## src/rtl/pll_lock_supervisor_if.sv

```systemverilog
// Signal bundle between the PLL lock supervisor and the PLL / downstream reset domain.
// state_dbg mirrors the supervisor FSM state for observation only.
interface pll_lock_supervisor_if;
    logic       pll_lock;
    logic       pll_rst;
    logic       sys_rst_n;
    logic       psram_init;
    logic       fault;
    logic [1:0] retry_cnt;
    logic       lock_ok;
    logic [2:0] state_dbg;

    modport master (
        input  pll_lock,
        output pll_rst,
        output sys_rst_n,
        output psram_init,
        output fault,
        output retry_cnt,
        output lock_ok,
        output state_dbg
    );

    modport slave (
        output pll_lock,
        input  pll_rst,
        input  sys_rst_n,
        input  psram_init,
        input  fault,
        input  retry_cnt,
        input  lock_ok,
        input  state_dbg
    );
endinterface

```

## src/rtl/pll_lock_supervisor.sv

```systemverilog
// Sequences PLL reset, qualifies the synchronized lock flag and releases the downstream
// reset once lock is stable and the PSRAM power-up wait has elapsed; retries on failure.
module pll_lock_supervisor #(
    parameter int PLL_RST_CYCLES = 16,
    parameter int LOCK_TIMEOUT   = 2700,
    parameter int LOCK_STABLE    = 256,
    parameter int STARTUP_WAIT   = 4050,
    parameter int MAX_RETRIES    = 3,
    parameter int CNT_W          = 16
) (
    input  logic                   clk,
    input  logic                   rst_n,
    pll_lock_supervisor_if.master  sup
);
    typedef enum logic [2:0] {
        S_PLL_RST   = 3'd0,
        S_WAIT_LOCK = 3'd1,
        S_STABLE    = 3'd2,
        S_STARTUP   = 3'd3,
        S_RUN       = 3'd4,
        S_FAULT     = 3'd5
    } state_t;

    localparam logic [CNT_W-1:0] LD_RST     = CNT_W'(PLL_RST_CYCLES - 1);
    localparam logic [CNT_W-1:0] LD_TIMEOUT = CNT_W'(LOCK_TIMEOUT - 1);
    localparam logic [CNT_W-1:0] LD_STABLE  = CNT_W'(LOCK_STABLE - 1);
    localparam logic [CNT_W-1:0] LD_STARTUP = CNT_W'(STARTUP_WAIT - 1);
    localparam logic [CNT_W-1:0] CNT_ONE    = CNT_W'(1);
    localparam logic [1:0]       RETRY_LAST = 2'(MAX_RETRIES - 1);

    state_t           state_q, state_d;
    logic [CNT_W-1:0] cnt_q, cnt_d;
    logic [1:0]       retry_q, retry_d, retry_inc;
    logic             lock_meta, lock_s;
    logic             fail;
    logic             pll_rst_q, sys_rst_n_q, psram_init_q, fault_q, lock_ok_q;

    // pll_lock comes from the PLL's own clock domain.
    always_ff @(posedge clk or negedge rst_n) begin
        if (!rst_n) begin
            lock_meta <= 1'b0;
            lock_s    <= 1'b0;
        end else begin
            lock_meta <= sup.pll_lock;
            lock_s    <= lock_meta;
        end
    end

    always_ff @(posedge clk or negedge rst_n) begin
        if (!rst_n) begin
            state_q <= S_PLL_RST;
            cnt_q   <= LD_RST;
            retry_q <= 2'd0;
        end else begin
            state_q <= state_d;
            cnt_q   <= cnt_d;
            retry_q <= retry_d;
        end
    end

    assign retry_inc = (retry_q == 2'd3) ? retry_q : retry_q + 2'd1;

    always_comb begin
        state_d = state_q;
        cnt_d   = cnt_q;
        retry_d = retry_q;
        fail    = 1'b0;
        case (state_q)
            S_PLL_RST: begin
                if (cnt_q == '0) begin
                    state_d = S_WAIT_LOCK;
                    cnt_d   = LD_TIMEOUT;
                end else begin
                    cnt_d = cnt_q - CNT_ONE;
                end
            end
            S_WAIT_LOCK: begin
                if (lock_s) begin
                    state_d = S_STABLE;
                    cnt_d   = LD_STABLE;
                end else if (cnt_q == '0) begin
                    fail = 1'b1;
                end else begin
                    cnt_d = cnt_q - CNT_ONE;
                end
            end
            S_STABLE: begin
                // A drop before qualification is a glitch: re-wait without counting a retry.
                if (!lock_s) begin
                    state_d = S_WAIT_LOCK;
                    cnt_d   = LD_TIMEOUT;
                end else if (cnt_q == '0) begin
                    state_d = S_STARTUP;
                    cnt_d   = LD_STARTUP;
                end else begin
                    cnt_d = cnt_q - CNT_ONE;
                end
            end
            S_STARTUP: begin
                if (!lock_s) begin
                    fail = 1'b1;
                end else if (cnt_q == '0) begin
                    state_d = S_RUN;
                end else begin
                    cnt_d = cnt_q - CNT_ONE;
                end
            end
            S_RUN: begin
                if (!lock_s) begin
                    fail = 1'b1;
                end
            end
            S_FAULT: begin
                state_d = S_FAULT;
            end
            default: begin
                state_d = S_PLL_RST;
                cnt_d   = LD_RST;
            end
        endcase

        if (fail) begin
            retry_d = retry_inc;
            if (retry_q == RETRY_LAST) begin
                state_d = S_FAULT;
            end else begin
                state_d = S_PLL_RST;
                cnt_d   = LD_RST;
            end
        end
    end

    // Outputs are registered from the next state so nothing combinational reaches the pins.
    always_ff @(posedge clk or negedge rst_n) begin
        if (!rst_n) begin
            pll_rst_q    <= 1'b1;
            sys_rst_n_q  <= 1'b0;
            psram_init_q <= 1'b0;
            fault_q      <= 1'b0;
            lock_ok_q    <= 1'b0;
        end else begin
            pll_rst_q    <= (state_d == S_PLL_RST) || (state_d == S_FAULT);
            sys_rst_n_q  <= (state_d == S_RUN);
            psram_init_q <= (state_d == S_RUN) && (state_q != S_RUN);
            fault_q      <= (state_d == S_FAULT);
            lock_ok_q    <= (state_d == S_STARTUP) || (state_d == S_RUN);
        end
    end

    assign sup.pll_rst    = pll_rst_q;
    assign sup.sys_rst_n  = sys_rst_n_q;
    assign sup.psram_init = psram_init_q;
    assign sup.fault      = fault_q;
    assign sup.retry_cnt  = retry_q;
    assign sup.lock_ok    = lock_ok_q;
    assign sup.state_dbg  = state_q;
endmodule

```

## src/flat_wrapper.sv

```systemverilog
// flat-port wrapper written by rule: the top's interface ports become plain ports
module pll_lock_supervisor_flat 
#(
    parameter int PLL_RST_CYCLES = 16,
    parameter int LOCK_TIMEOUT   = 2700,
    parameter int LOCK_STABLE    = 256,
    parameter int STARTUP_WAIT   = 4050,
    parameter int MAX_RETRIES    = 3,
    parameter int CNT_W          = 16
)
  (clk, rst_n, sup_pll_lock, sup_pll_rst, sup_sys_rst_n, sup_psram_init, sup_fault, sup_retry_cnt, sup_lock_ok, sup_state_dbg);
  pll_lock_supervisor_if sup_i ();
  input  logic clk;
  input  logic rst_n;
  input wire logic [$bits(sup_i.pll_lock)-1:0] sup_pll_lock;
  output wire logic [$bits(sup_i.pll_rst)-1:0] sup_pll_rst;
  output wire logic [$bits(sup_i.sys_rst_n)-1:0] sup_sys_rst_n;
  output wire logic [$bits(sup_i.psram_init)-1:0] sup_psram_init;
  output wire logic [$bits(sup_i.fault)-1:0] sup_fault;
  output wire logic [$bits(sup_i.retry_cnt)-1:0] sup_retry_cnt;
  output wire logic [$bits(sup_i.lock_ok)-1:0] sup_lock_ok;
  output wire logic [$bits(sup_i.state_dbg)-1:0] sup_state_dbg;
  assign sup_i.pll_lock = sup_pll_lock;
  assign sup_pll_rst = sup_i.pll_rst;
  assign sup_sys_rst_n = sup_i.sys_rst_n;
  assign sup_psram_init = sup_i.psram_init;
  assign sup_fault = sup_i.fault;
  assign sup_retry_cnt = sup_i.retry_cnt;
  assign sup_lock_ok = sup_i.lock_ok;
  assign sup_state_dbg = sup_i.state_dbg;
  pll_lock_supervisor #(.PLL_RST_CYCLES(PLL_RST_CYCLES), .LOCK_TIMEOUT(LOCK_TIMEOUT), .LOCK_STABLE(LOCK_STABLE), .STARTUP_WAIT(STARTUP_WAIT), .MAX_RETRIES(MAX_RETRIES), .CNT_W(CNT_W)) u_core (.clk(clk), .rst_n(rst_n), .sup(sup_i));
endmodule
```

## config.mk

```make
export PLATFORM = ihp-sg13g2
export DESIGN_NAME = pll_lock_supervisor_flat
export DESIGN_NICKNAME = d
export VERILOG_FILES = /design/src/rtl/pll_lock_supervisor_if.sv /design/src/rtl/pll_lock_supervisor.sv /design/src/flat_wrapper.sv
export SDC_FILE = /design/constraint.sdc
export NUM_CORES = 1
export LEC_CHECK = 0
export ABC_AREA = 1
export BUFFER_PORTS_ARGS = -buffer_cell sg13g2_buf_2
export CAP_MARGIN = 20
export CORE_MARGIN = 22
export CORE_UTILIZATION = 30
export CTS_CLUSTER_SIZE = 8
export DETAILED_ROUTE_END_ITERATION = 16
export HOLD_SLACK_MARGIN = 0.06
export PLACE_DENSITY_LB_ADDON = 0.15
export SETUP_SLACK_MARGIN = 0.02
export SLEW_MARGIN = 10
export SYNTH_ARGS = -nofsm -noshare
export SYNTH_HDL_FRONTEND = slang
export SYNTH_SLANG_ARGS = --single-unit
```

## constraint.sdc

```tcl
create_clock -name clk -period 3 [get_ports clk]
set_input_delay 0 -clock clk [delete_from_list [all_inputs] [get_ports clk]]
set_output_delay 0 -clock clk [all_outputs]
set_load 0.05 [all_outputs]
```

## After elaboration in Yosys (flattened, before gate mapping)

Cells that the tools add are included.

- Register bits: 28
- Input bits: 3
- Output and inout bits: 10
- Logic and storage cells: 55

- Equal/unequal tests: 11
- Bitwise operators: 1
- Muxes and demuxes: 22
- Reductions and logical operators: 9
- Add/sub/neg operators: 2

Operators by type and width:

| cell | number |
|---|---|
| $mux W16 | 8 |
| $pmux W16 S5 | 1 |
| $mux W3 | 8 |
| $pmux W3 S6 | 1 |
| $logic_not A16 Y1 | 1 |
| $sub A16 B1 Y16 const B | 1 |
| $eq A3 B3 Y1 const B | 4 |
| $eq A3 B2 Y1 const B | 3 |
| $logic_not A3 Y1 | 2 |
| $eq A2 B2 Y1 const B | 2 |
| $reduce_or A2 Y1 | 2 |
| $eq A3 B1 Y1 const B | 1 |
| $mux W1 | 3 |
| $ne A3 B3 Y1 const B | 1 |
| $add A2 B1 Y2 const B | 1 |
| $logic_or A1 B1 Y1 | 2 |
| $pmux W1 S2 | 1 |
| $reduce_and A2 Y1 | 1 |
| $logic_and A1 B1 Y1 | 1 |
| $not A1 Y1 | 1 |

## Depth between registers and ports, before layout

Gate-level depths: netlist of run 1.

- Depth in word-level cells: 7
- Gate-level depth with buffers: 15

## Least setup slack after synthesis of run 1

OpenSTA, ideal clock, no wires.

- Path kind: flip-flop to flip-flop
- Start: reg u_core.cnt_q[0]
- End: reg u_core.pll_rst_q (netlist: u_core.sup.pll_rst)
- Path buffers: 0
- Setup time: 0.119 ns
- Arrival: 1.723 ns
- Setup slack: 1.158 ns
- Stages on the path, launching flop included: 16
- Cell sequence: dfrbpq_1 nand2_2 nor3_2 nand4_1 nor3_2 nand4_1 nor3_2 nand3_1 nand2_1 nand2_2 nor2_2 nand2_2 nand2_1 nand2_1 nand2_1 nand2_1

- Cells in the longest elaborated chain, start to end: 7

RTL lines:

| item | RTL line | RTL |
|---|---|---|
| start: declaration | pll_lock_supervisor.sv:32 | `logic [CNT_W-1:0] cnt_q, cnt_d;` |
| start signal: assignment | pll_lock_supervisor.sv:56 | `cnt_q <= cnt_d;` |
| $logic_not A16 Y1 (*) | n/a |  |
| $mux W3, or another cell as far along | pll_lock_supervisor.sv:102 | `end else if (cnt_q == '0) begin` |
| $mux W3, or another cell as far along | pll_lock_supervisor.sv:100 | `if (!lock_s) begin` |
| $pmux W3 S6 or $pmux W1 S2 (tied branches) | pll_lock_supervisor.sv:68 | `case (state_q)` |
| $mux W3 (*) | pll_lock_supervisor.sv:122 | `if (fail) begin` |
| $eq A3 B3 Y1 or $logic_not A3 Y1 (tied branches) | pll_lock_supervisor.sv:142 | `pll_rst_q <= (state_d == S_PLL_RST) \|\| (state_d == S_FAULT);` |
| $logic_or A1 B1 Y1 (*) | pll_lock_supervisor.sv:142 |  |
| end signal: assignment | pll_lock_supervisor.sv:142 |  |
| end: declaration | pll_lock_supervisor.sv:36 | `logic pll_rst_q, sys_rst_n_q, psram_init_q, fault_q, lock_ok_q;` |

Every way passes the cells marked *; elsewhere a longest branch is shown, timed or not.
A chain may end at the register's enable or synchronous reset.

## Worst setup path after layout of run 1

- Start: reg u_core.cnt_q[0]
- End: reg u_core.cnt_q[11]

- Cells in the longest elaborated chain, start to end: 6

RTL lines:

| item | RTL line | RTL |
|---|---|---|
| $sub A16 B1 Y16 or $logic_not A16 Y1 (tied branches) | n/a |  |
| $mux W16 (on tied branches) | pll_lock_supervisor.sv:81, pll_lock_supervisor.sv:102, pll_lock_supervisor.sv:92 |  |
| $mux W16 (on tied branches) | pll_lock_supervisor.sv:78, pll_lock_supervisor.sv:89, pll_lock_supervisor.sv:100 |  |
| $pmux W16 S5 | pll_lock_supervisor.sv:68 |  |
| $mux W16 | pll_lock_supervisor.sv:124 | `if (retry_q == RETRY_LAST) begin` |
| $mux W16 (*) | pll_lock_supervisor.sv:122 |  |
| via u_core.cnt_d[11] | pll_lock_supervisor.sv:32 |  |

The timed path passes the listed nets; every way through them passes the cells marked *.

==> summary.txt, run 1 <==
Timing
  – Fmax: 434 MHz
  – Post-route clock period utilization: 0.768
  – Final TNS setup: 0 ns
  – Clock skew: 0.00355 ns
  – Final Hold Slack: slightly above 0.2 ns
  – RSZ-0062 raised after global routing: false
  – Fin. Hold Viols: 0
  – Setup violators final: 0
  – Max-fanout violation count: 0
  – Final min period: 2.30 ns
  – Worst-Margin Slew: between 0.2 and 0.3 ns
  – Pins Over Slew Limit: 0
  – Slew margin rel.: 0.896

Synth
  – Area contributors post-synth: dfrbpq_1 47%, nand2_1 9.0%, inv_1 7.7%, a21oi_1 7.5%, nor2_1 7.2%
  – Mapped Cells: 217
  – #FFs+latches synth: 28
  – Net Count, Synth: between 200 and 250
  – Synth Cell Area: 2920 um2
  – Cell variety after synth: 25
  – Seq/Total Area, Yosys: 0.470
  – Largest area contributor in the netlist: dfrbpq_1
  – Synth top area share: 0.470
  – Synth warnings: 1
  – Avg Inst Size Synth: roughly 13 um2

Clock tree
  – Clock transition at path regs: around 0.050 ns
  – Clock sinks: 28
  – Post-CTS Resized: 0
  – Root buffer cell: buf_4
  – Clk buf depth: 2
  – Clk Latency, worst-skew pair: ~0.20 ns
  – H-tree depth: 2
  – Total CTS buffers: 5
  – TritonCTS clock tree: done

Floorplan
  – Die width: about 140 um
  – Core area: 9300 um2
  – Initial Utilization: 0.314
  – Top Ports: 13
  – Rows: 25
  – Die height: about 140 um
  – Tapcells: 0
  – Die area: between 20000 and 25000 um2

Place
  – I/O Buffers: 12
  – Post-DP HPWL: about 4.2 mm
  – Post-Place Cell Area: between 3000 and 4000 um2
  – RD Place Congestion: 0.481

Critical path
  – Register-to-Register Path Depth: 12
  – CP top delay family: simple AND/OR/NAND/NOR gates
  – RR Startpoint: u_core.cnt_q[0]$_DFF_PN1_
  – WP data required: between 3 and 4 ns
  – Crit-path cells: nand2_2 > nor3_2 > nand4_1 > nor3_2 > nand4_1 > nor3_2 > nand4_1 > nand2_1 > nand3_1 > inv_1 > buf_1 > a21oi_1
  – CP max-delay cell: nand4_1
  – Worst setup path end: u_core.cnt_q[11]$_DFF_PN0_
  – CP peak stage delay: between 0.2 and 0.3 ns
  – Critical Path Start: u_core.cnt_q[0]$_DFF_PN1_
  – Crit-path max FO: 8
  – Type of the worst setup path: flip-flop to flip-flop
  – R2R Path End: u_core.cnt_q[11]$_DFF_PN0_
  – Setup slack, reg-to-reg: roughly 0.70 ns
  – Critical Path Stages: 12
  – Critical path launch point type: flip-flop
  – CP Capture Type: flip-flop
  – Worst Path Arrival: 2.38 ns
  – Crit path buf inv count: 2

Route
  – Drt wl/cell: approximately 23 um
  – Initial drt markers: 37
  – Vias per inst: about 5.8
  – Post-DRT Antenna Nets: 0
  – Wl on Metal2: ~2.9 mm
  – Routed wl Metal4: between 70 and 80 um
  – Detailed-router iteration count before antenna repair: 4
  – WL final: ~5.4 mm
  – DRC viols: 0
  – Metal3 wire len: around 2.5 mm
  – Via count: around 1.4k

Final layout
  – Area of the multi-input gates: around 1300 um2
  – FF+latch area: 1370 um2
  – Share of layout cells above drive strength 1: 0.121
  – Number of diodes: 0
  – Most common cell after layout, fill and taps aside: inv_1
  – Most frequent cells in the layout: 41 x inv_1, 36 x nand2_1, 29 x nor2_1, 28 x dfrbpq_1, 24 x a21oi_1
  – Final instance area: approximately 3200 um2
  – Synth-to-Final Area Change: 8.28%
  – Total Nets Final: approximately 250
  – Fill cells: about 640

Global routing
  – Pin count of the biggest net entering global routing: 9
  – First-pass GRT wire length: around 8.7 mm
  – Total global-route track usage: 0.0388
  – Initial antenna violation count: 0
  – Vias in the first global route: about 1.4k
  – Congestion Overflow GR: 0

Power
  – Power Density: ~470 nW/um2
  – LEAKAGE: around 400 nW
  – Tot Pwr: 1.49 mW
  – VDD IR max: 3.07 mV

Outcome
  – Status: finished, final reports clean

Min path
  – Hold crit path type: flip-flop to flip-flop

Job
  – Max-cap viol count: 0
[metrics by stage]
stage | setup WS [ns] | util | cells
finish | 0.697 | 0.340 | 240
CTS | 0.653 | 0.338 | 239
detailed placement | 0.669 | 0.328 | 233
floorplan | 1.16 | - | 217
global route | 0.344 | 0.340 | 240
global placement | 0.801 | 0.328 | 233
[flip-flops by register name, summed over array words and instances (netlist names)]
name / cells
u_core.sup.fault: 1
u_core.sup.pll_rst: 1
u_core.sup.state_dbg: 3
u_core.lock_s: 1
u_core.cnt_q: 16
u_core.lock_meta: 1
u_core.sup.sys_rst_n: 1
u_core.sup.psram_init: 1
u_core.sup.lock_ok: 1
u_core.sup.retry_cnt: 2
[logic make-up (layout without fill, tap and decap cells)]
logic type / after synthesis / after routing / share of synthesized area
and+or+nand+nor: 96 / 96 / 0.276
buffers and inverters: 45 / 68 / 0.0871
xor gates and xnor gates: 4 / 4 / 0.0199
DFF: 28 / 28 / 0.470
AOI/OAI and AO/OA: 44 / 44 / 0.147
[area by class of cell]
type / count / share of cell area
sequential: 28 / 0.434
multi-input combinational: 144 / 0.409
inverter: 43 / 0.0753
timing repair buffer: 20 / 0.0586
clock buffer: 5 / 0.0230
[cell usage after synthesis (all sizes together)]
cell	number
a221oi	2
o21ai	12
nand2	40
nor3	8
xor2	1
nand3b	1
buf	2
a22oi	2
inv	43
nor2	32
nand2b	2
nor4	1
nand4	6
dfrbpq	28
a21o	4
nor2b	1
nand3	3
and2	2
xnor2	3
a21oi	24
[where the power goes]
| group | internal [mW] | switching (mW) |
|---|---|---|
| registers | 0.691 | 0.0610 |
| logic | 0.198 | 0.395 |
| clock network | 0.0619 | 0.0804 |
[routing by layer]
| layer | global-route usage | vias to the layer above | part of all wire |
|---|---|---|---|
| Metal2 | 0.0929 | 605 | 0.53 |
| Metal5 | 0 | - | 0.00092 |
| Metal4 | 0 | 2 | 0.013 |
| Metal1 | - | 759 | - |
| Metal3 | 0.0655 | 22 | 0.46 |
[timing repair]
item	in CTS	in global routing
hold buffers	1	1
hold endpoints to repair	1	5
setup endpoints to repair	0	0
setup buffers	0	0
[how the worst min path moves through the flow]
stage	start	end	cells after the start	slack, ns
2_1_floorplan	sup_pll_lock	u_core.lock_meta$_DFF_PN0_	0	0.03
3_3_place_gp	sup_pll_lock	u_core.lock_meta$_DFF_PN0_	1	0.09
3_5_place_dp	sup_pll_lock	u_core.lock_meta$_DFF_PN0_	1	0.09
6_report	u_core.lock_meta$_DFF_PN0_	u_core.lock_s$_DFF_PN0_	0	0.20
4_1_cts	rst_n	u_core.sup.pll_rst$_DFF_PN1_	1	0.06
5_1_grt	u_core.lock_meta$_DFF_PN0_	u_core.lock_s$_DFF_PN0_	0	0.21
No activity file was read; power rests on OpenSTA's default activity.
==> inputs of run 2 (changes only) <==
--- a/config.mk
+++ b/config.mk
@@ -5,7 +5,7 @@
 export SDC_FILE = /design/constraint.sdc
 export NUM_CORES = 1
 export LEC_CHECK = 0
-export ABC_AREA = 1
+export ABC_AREA = 0
 export BUFFER_PORTS_ARGS = -buffer_cell sg13g2_buf_2
 export CAP_MARGIN = 20
 export CORE_MARGIN = 22
==> constraint.sdc (replaced) <==
create_clock -name clk -period 2.4 [get_ports clk]
set_input_delay 0 -clock clk [delete_from_list [all_inputs] [get_ports clk]]
set_output_delay 0 -clock clk [all_outputs]
set_load 0.05 [all_outputs]
==> summary.txt, run 2 <==
Outcome
  – Status: finished, final reports clean

Timing
  – Fmax: 605 MHz (+39%)
  – Final TNS setup: 0 ns (unchanged)
  – Clock skew: 0.0168 ns (+0.0133 ns)
  – Slew margin rel.: 0.852 (-0.0444)
  – Fin. Hold Viols: 0 (unchanged)
  – Post-route clock period utilization: 0.689 (-0.0792)
  – Worst-Margin Slew: 0.372 ns (+0.111 ns)
  – Max-fanout violation count: 0 (unchanged)
  – Setup violators final: 0 (unchanged)
  – Pins Over Slew Limit: 0 (unchanged)
  – RSZ-0062 raised after global routing: false
  – Final min period: 1.65 ns (-0.651 ns)

Final layout
  – Number of diodes: 0 (unchanged)
  – Most frequent cells in the layout: 28 x a21oi_1, 28 x dfrbpq_1, 27 x o21ai_1, 23 x buf_1, 18 x nand2_1
  – Synth-to-Final Area Change: 8.22% (about the same)
  – Final instance area: 3580 um2 (+14%)
  – Share of layout cells above drive strength 1: 0.0760 (-0.0448)
  – Most flops, register: u_core.cnt_q
  – Largest register FFs: 16 (unchanged)
  – Total Nets Final: 268 (+9.4%)

Route
  – Via count: 1907 (+37%)
  – WL final: 7.50 mm (+38%)
  – Detailed-router iteration count before antenna repair: 4 (unchanged)
  – DRC viols: 0 (unchanged)
  – Initial drt markers: 101 (+170%)
  – Post-DRT Antenna Nets: 0 (unchanged)
  – Vias per inst: 7.25 (+25%)
  – Drt wl/cell: 28.5 um (+26%)

Global routing
  – Vias in the first global route: 1863 (+30%)
  – Total global-route track usage: 0.0466 (+0.00786)
  – Congestion Overflow GR: 0 (unchanged)
  – Initial antenna violation count: 0 (unchanged)
  – Pin count of the biggest net entering global routing: 9 (unchanged)
  – First-pass GRT wire length: 11.8 mm (+34%)

Power
  – VDD IR max: 2.77 mV (-9.5%)
  – Power Density: 526 nW/um2 (+12%)
  – LEAKAGE: 455 nW (+17%)

Critical path
  – CP peak stage delay: 0.35 ns (+0.08 ns)
  – Crit-path cells: nand4_1 > nor4_2 > o21ai_1 > a21oi_2 > buf_1 > o21ai_1
  – Crit-path max FO: 8 (unchanged)
  – Type of the worst setup path: flip-flop to flip-flop
  – Worst Path Arrival: 1.73 ns (-0.65 ns)
  – CP Capture Type: flip-flop
  – CP max-delay cell: nand4_1
  – Critical path launch point type: flip-flop
  – CP top delay family: simple AND/OR/NAND/NOR gates
  – Crit path buf inv count: 1 (-1)
  – WP data required: 2.48 ns (-0.60 ns)
  – Most frequent cell on the critical path: o21ai_1

Clock tree
  – Clk Latency, worst-skew pair: 0.21 ns (about the same)
  – Clock transition at path regs: 0.07 ns (+0.02 ns)
  – TritonCTS clock tree: done
  – Root buffer cell: buf_4
  – CTS Hold Bufs: 2 (+1)
  – H-tree depth: 2 (unchanged)
  – Post-CTS setup buffers: 0 (unchanged)
  – Post-CTS Resized: 0 (unchanged)
  – Clk buf depth: 2 (unchanged)
  – Total CTS buffers: 5 (unchanged)
  – Clock sinks: 28 (unchanged)

Floorplan
  – Die width: 149 um (+4.5%)
  – Initial Utilization: 0.310 (-0.00350)
  – Tapcells: 0 (unchanged)
  – Die area: 22200 um2 (+9.3%)
  – Top Ports: 13 (unchanged)
  – Rows: 27 (+8.0%)
  – Core area: 10700 um2 (+15%)
  – Die height: 149 um (+4.5%)

Synth
  – Commonest cells post-synth: 28 x a21oi_1, 28 x dfrbpq_1, 27 x o21ai_1, 18 x nand2_1, 16 x nor3_1
  – Area contributors post-synth: dfrbpq_1 41%, a21oi_1 7.7%, o21ai_1 7.4%, nor3_1 4.4%, nand2_1 3.9%
  – Synth warnings: 1 (unchanged)
  – Mapped Cells: 236 (+8.8%)
  – Avg Inst Size Synth: 14.0 um2 (+4.4%)
  – Net Count, Synth: 239 (+8.6%)
  – Synth top area share: 0.414 (-0.0562)
  – Seq/Total Area, Yosys: 0.414 (-0.0562)
  – Largest area contributor in the netlist: dfrbpq_1
  – #FFs+latches synth: 28 (unchanged)
  – Dominant synthesized flop cell: dfrbpq_1
  – Cell variety after synth: 27 (+8.0%)
  – Synth Cell Area: 3310 um2 (+14%)

Place
  – RD Place Congestion: 0.469 (-2.6%)
  – Post-Place Cell Area: 3480 um2 (+14%)
  – I/O Buffers: 12 (unchanged)
  – Post-DP HPWL: 5.64 mm (+34%)

Min path
  – Hold crit path type: flip-flop to flip-flop

Job
  – Max-cap viol count: 0 (unchanged)
## run 2: cells by family (layout without fill, tap and decap cells)
| family | count (synthesis) | count (layout) | synth area share |
|---|---|---|---|
| compound gates | 76 | 76 | 0.227 |
| buf+inv | 26 | 53 | 0.0510 |
| flops | 28 | 28 | 0.414 |
| simple gates | 104 | 104 | 0.298 |
| mux | 1 | 1 | 0.00548 |
| xor+xnor | 1 | 1 | 0.00438 |
## run 2: final timing paths
path | endpoint | startpoint | slack [ns] | depth (start not counted)
setup reg to reg | u_core.cnt_q[8]$_DFF_PN0_ | u_core.cnt_q[0]$_DFF_PN1_ | 0.75 | 6
hold reg to reg | u_core.lock_s$_DFF_PN0_ | u_core.lock_meta$_DFF_PN0_ | 0.20 | 0
min in group asynchronous | u_core.sup.psram_init$_DFF_PN0_ | rst_n | 0.38 | 2
setup / recovery | u_core.cnt_q[8]$_DFF_PN0_ | u_core.cnt_q[0]$_DFF_PN1_ | 0.75 | 6
max in group asynchronous | u_core.cnt_q[6]$_DFF_PN0_ | rst_n | 1.45 | 4
hold / removal | u_core.lock_s$_DFF_PN0_ | u_core.lock_meta$_DFF_PN0_ | 0.20 | 0
## run 2: power breakdown
group	switching (mW)	total (mW)	internal, mW
sequential	0.0814	0.902	0.821
clock	0.113	0.191	0.0776
combinational	0.522	0.793	0.271
## run 2: cell type report
type / count / area [um2]
clock buffer: 5 / 72.6
fill: 711 / 7100
inverter: 11 / 59.9
multi-input combinational: 182 / 1770
sequential: 28 / 1370
timing repair buffer: 37 / 308
## run 2: metal layers
layer   GRT usage  wire length (um)  up-vias
Metal3     0.0786              3450       67
Metal5          0                33        -
Metal1          -                 -      935
Metal2      0.112              3740      901
Metal4          0               270        4
## run 2: per-stage QoR
stage | hold slack [ns] | total power [mW] | util | cells | setup slack (ns)
3_3_place_gp | 0.0932 | 1.71 | 0.326 | 256 | 0.755
6_report | 0.197 | 1.89 | 0.336 | 263 | 0.748
3_5_place_dp | 0.0922 | 1.70 | 0.326 | 256 | 0.756
5_1_grt | 0.204 | 1.99 | 0.336 | 263 | 0.593
2_1_floorplan | 0.0322 | 1.46 | - | 236 | 1.04
4_1_cts | 0.199 | 1.89 | 0.336 | 263 | 0.721
## run 2: worst reg2reg max path, delay by kind of cell, from the launching register on
kind	cells	stage delay, ns
and+or+nand+nor	2	0.64
AOI/OAI and AO/OA	3	0.42
DFF	1	0.26
buffers and inverters	1	0.20
==> inputs of run 3 (changes only) <==
==> constraint.sdc (replaced) <==
create_clock -name clk -period 1.6 [get_ports clk]
set_input_delay 0 -clock clk [delete_from_list [all_inputs] [get_ports clk]]
set_output_delay 0 -clock clk [all_outputs]
set_load 0.05 [all_outputs]
==> summary.txt, run 3 (same netlist as run 2, synthesis figures left out) <==
Outcome
  – Status: finished, final reports clean

Clock tree
  – Post-CTS Resized: 0 (unchanged)
  – H-tree depth: 2 (unchanged)
  – Clock sinks: 28 (unchanged)
  – Root buffer cell: buf_4
  – TritonCTS clock tree: done
  – Clock transition at path regs: 0.05 ns (-0.02 ns)
  – Clk Latency, worst-skew pair: 0.21 ns (about the same)
  – Total CTS buffers: 5 (unchanged)
  – Clk buf depth: 2 (unchanged)

Floorplan
  – Initial Utilization: 0.310 (unchanged)
  – Die area: 22200 um2 (unchanged)
  – Core area: 10700 um2 (unchanged)
  – Rows: 27 (unchanged)
  – Tapcells: 0 (unchanged)
  – Top Ports: 13 (unchanged)
  – Die height: 149 um (unchanged)
  – Die width: 149 um (unchanged)

Route
  – Wl on Metal2: 4.00 mm (+6.7%)
  – Routed wl Metal4: 93 um (-66%)
  – Via count: 1826 (-4.2%)
  – Post-DRT Antenna Nets: 0 (unchanged)
  – Initial drt markers: 132 (+31%)
  – WL final: 7.65 mm (+2.0%)
  – Drt wl/cell: 28.0 um (-1.7%)
  – DRC viols: 0 (unchanged)
  – Metal3 wire len: 3.56 mm (+3.1%)
  – Vias per inst: 6.69 (-7.8%)
  – Detailed-router iteration count before antenna repair: 4 (unchanged)

Final layout
  – Fill cells: 737 (+3.7%)
  – Share of layout cells above drive strength 1: 0.0879 (+0.0119)
  – Fin util: 0.345 (+0.00934)
  – Final cell count without fillers: 273 (+3.8%)
  – Most flops, register: u_core.cnt_q
  – FF+latch area: 1370 um2 (unchanged)
  – Largest register FFs: 16 (unchanged)
  – Most frequent cells in the layout: 29 x buf_1, 28 x a21oi_1, 28 x dfrbpq_1, 27 x o21ai_1, 18 x nand2_1
  – Area of the multi-input gates: 1770 um2 (unchanged)
  – Most common cell after layout, fill and taps aside: buf_1
  – Number of diodes: 0 (unchanged)
  – Synth-to-Final Area Change: 11.2%
  – Total Nets Final: 278 (+3.7%)
  – Final instance area: 3680 um2 (+2.8%)

Critical path
  – WP data required: 1.66 ns (-0.82 ns)
  – Type of the worst setup path: flip-flop to flip-flop
  – Worst Path Arrival: 1.48 ns (-0.25 ns)
  – Critical path launch point type: flip-flop
  – Crit-path max FO: 7 (-1)
  – CP Capture Type: flip-flop

Timing
  – Fmax: 705 MHz (+16%)
  – Post-route clock period utilization: 0.887 (+0.198)
  – RSZ-0062 raised after global routing: false
  – Final TNS setup: 0 ns (unchanged)
  – Setup violators final: 0 (unchanged)
  – Slew margin rel.: 0.894 (+0.0420)
  – Final Hold Slack: 0.197 ns (+0.0000570 ns)
  – Pins Over Slew Limit: 0 (unchanged)
  – Max-fanout violation count: 0 (unchanged)
  – Worst setup margin: 0.181 ns (-0.567 ns)
  – Clock skew: 0.00879 ns (-0.00802 ns)
  – Fin. Hold Viols: 0 (unchanged)
  – Final min period: 1.42 ns (-0.233 ns)
  – Worst-Margin Slew: 0.267 ns (-0.105 ns)

Global routing
  – Vias in the first global route: 1910 (+2.5%)
  – Congestion Overflow GR: 0 (unchanged)
  – Initial antenna violation count: 0 (unchanged)
  – Pin count of the biggest net entering global routing: 9 (unchanged)
  – Total global-route track usage: 0.0479 (+0.00123)
  – First-pass GRT wire length: 12.0 mm (+2.3%)

Power
  – Tot Pwr: 2.85 mW (+51%)
  – VDD IR max: 9.12 mV (+230%)
  – LEAKAGE: 445 nW (-2.1%)
  – Power Density: 772 nW/um2 (+47%)

Place
  – RD Place Congestion: 0.468 (-0.17%)
  – I/O Buffers: 12 (unchanged)
  – Setup WS pre-CTS: 0.116 ns (-0.640 ns)
  – Post-DP HPWL: 5.91 mm (+4.8%)
  – Post-Place Cell Area: 3560 um2 (+2.5%)
  – Post-Place Cells: 265 (+3.5%)

Min path
  – Hold crit path type: flip-flop to flip-flop

Job
  – Max-cap viol count: 0 (unchanged)
## run 3: worst paths after layout
kind,from,to,slack (ns),depth (start not counted)
max in group asynchronous,rst_n,u_core.cnt_q[3]$_DFF_PN1_,0.71,4
worst min register to register,u_core.lock_meta$_DFF_PN0_,u_core.lock_s$_DFF_PN0_,0.20,0
min in group asynchronous,rst_n,u_core.sup.retry_cnt[1]$_DFFE_PN0P_,0.37,2
worst max register to register,u_core.cnt_q[0]$_DFF_PN1_,u_core.cnt_q[0]$_DFF_PN1_,0.18,7
worst min-delay path,u_core.lock_meta$_DFF_PN0_,u_core.lock_s$_DFF_PN0_,0.20,0
worst max-delay path,u_core.cnt_q[0]$_DFF_PN1_,u_core.cnt_q[0]$_DFF_PN1_,0.18,7
## run 3: power by group
| part | internal (mW) | total, mW | switching (mW) |
|---|---|---|---|
| clock | 0.116 | 0.276 | 0.159 |
| sequential | 1.23 | 1.35 | 0.117 |
| combinational | 0.428 | 1.22 | 0.793 |
## run 3: critical path, cell delays in order (launching register included)
cell      delay [ns]
dfrbpq_1        0.25
nand4_1         0.14
buf_4           0.13
or4_1           0.26
buf_1           0.17
a21oi_1         0.11
nor3_1          0.05
nor4_1          0.16
## run 3: per-layer routing
metal / GRT usage / share of wire
Metal2: 0.118 / 0.52
Metal5: 0 / 0
Metal3: 0.0783 / 0.47
Metal4: 0 / 0.012
## run 3: repair_timing
item | in CTS | in global routing
endpoints found under the hold margin | 5 | 0
hold buffers | 2 | 0
endpoints found under the setup margin | 0 | 6
setup buffers | 0 | 1
## run 3: layout make-up
class,instances,area share
Multi-Input combinational cell,182,0.481
Inverter,11,0.0163
Clock buffer,5,0.0197
Timing Repair Buffer,47,0.111
Sequential cell,28,0.372
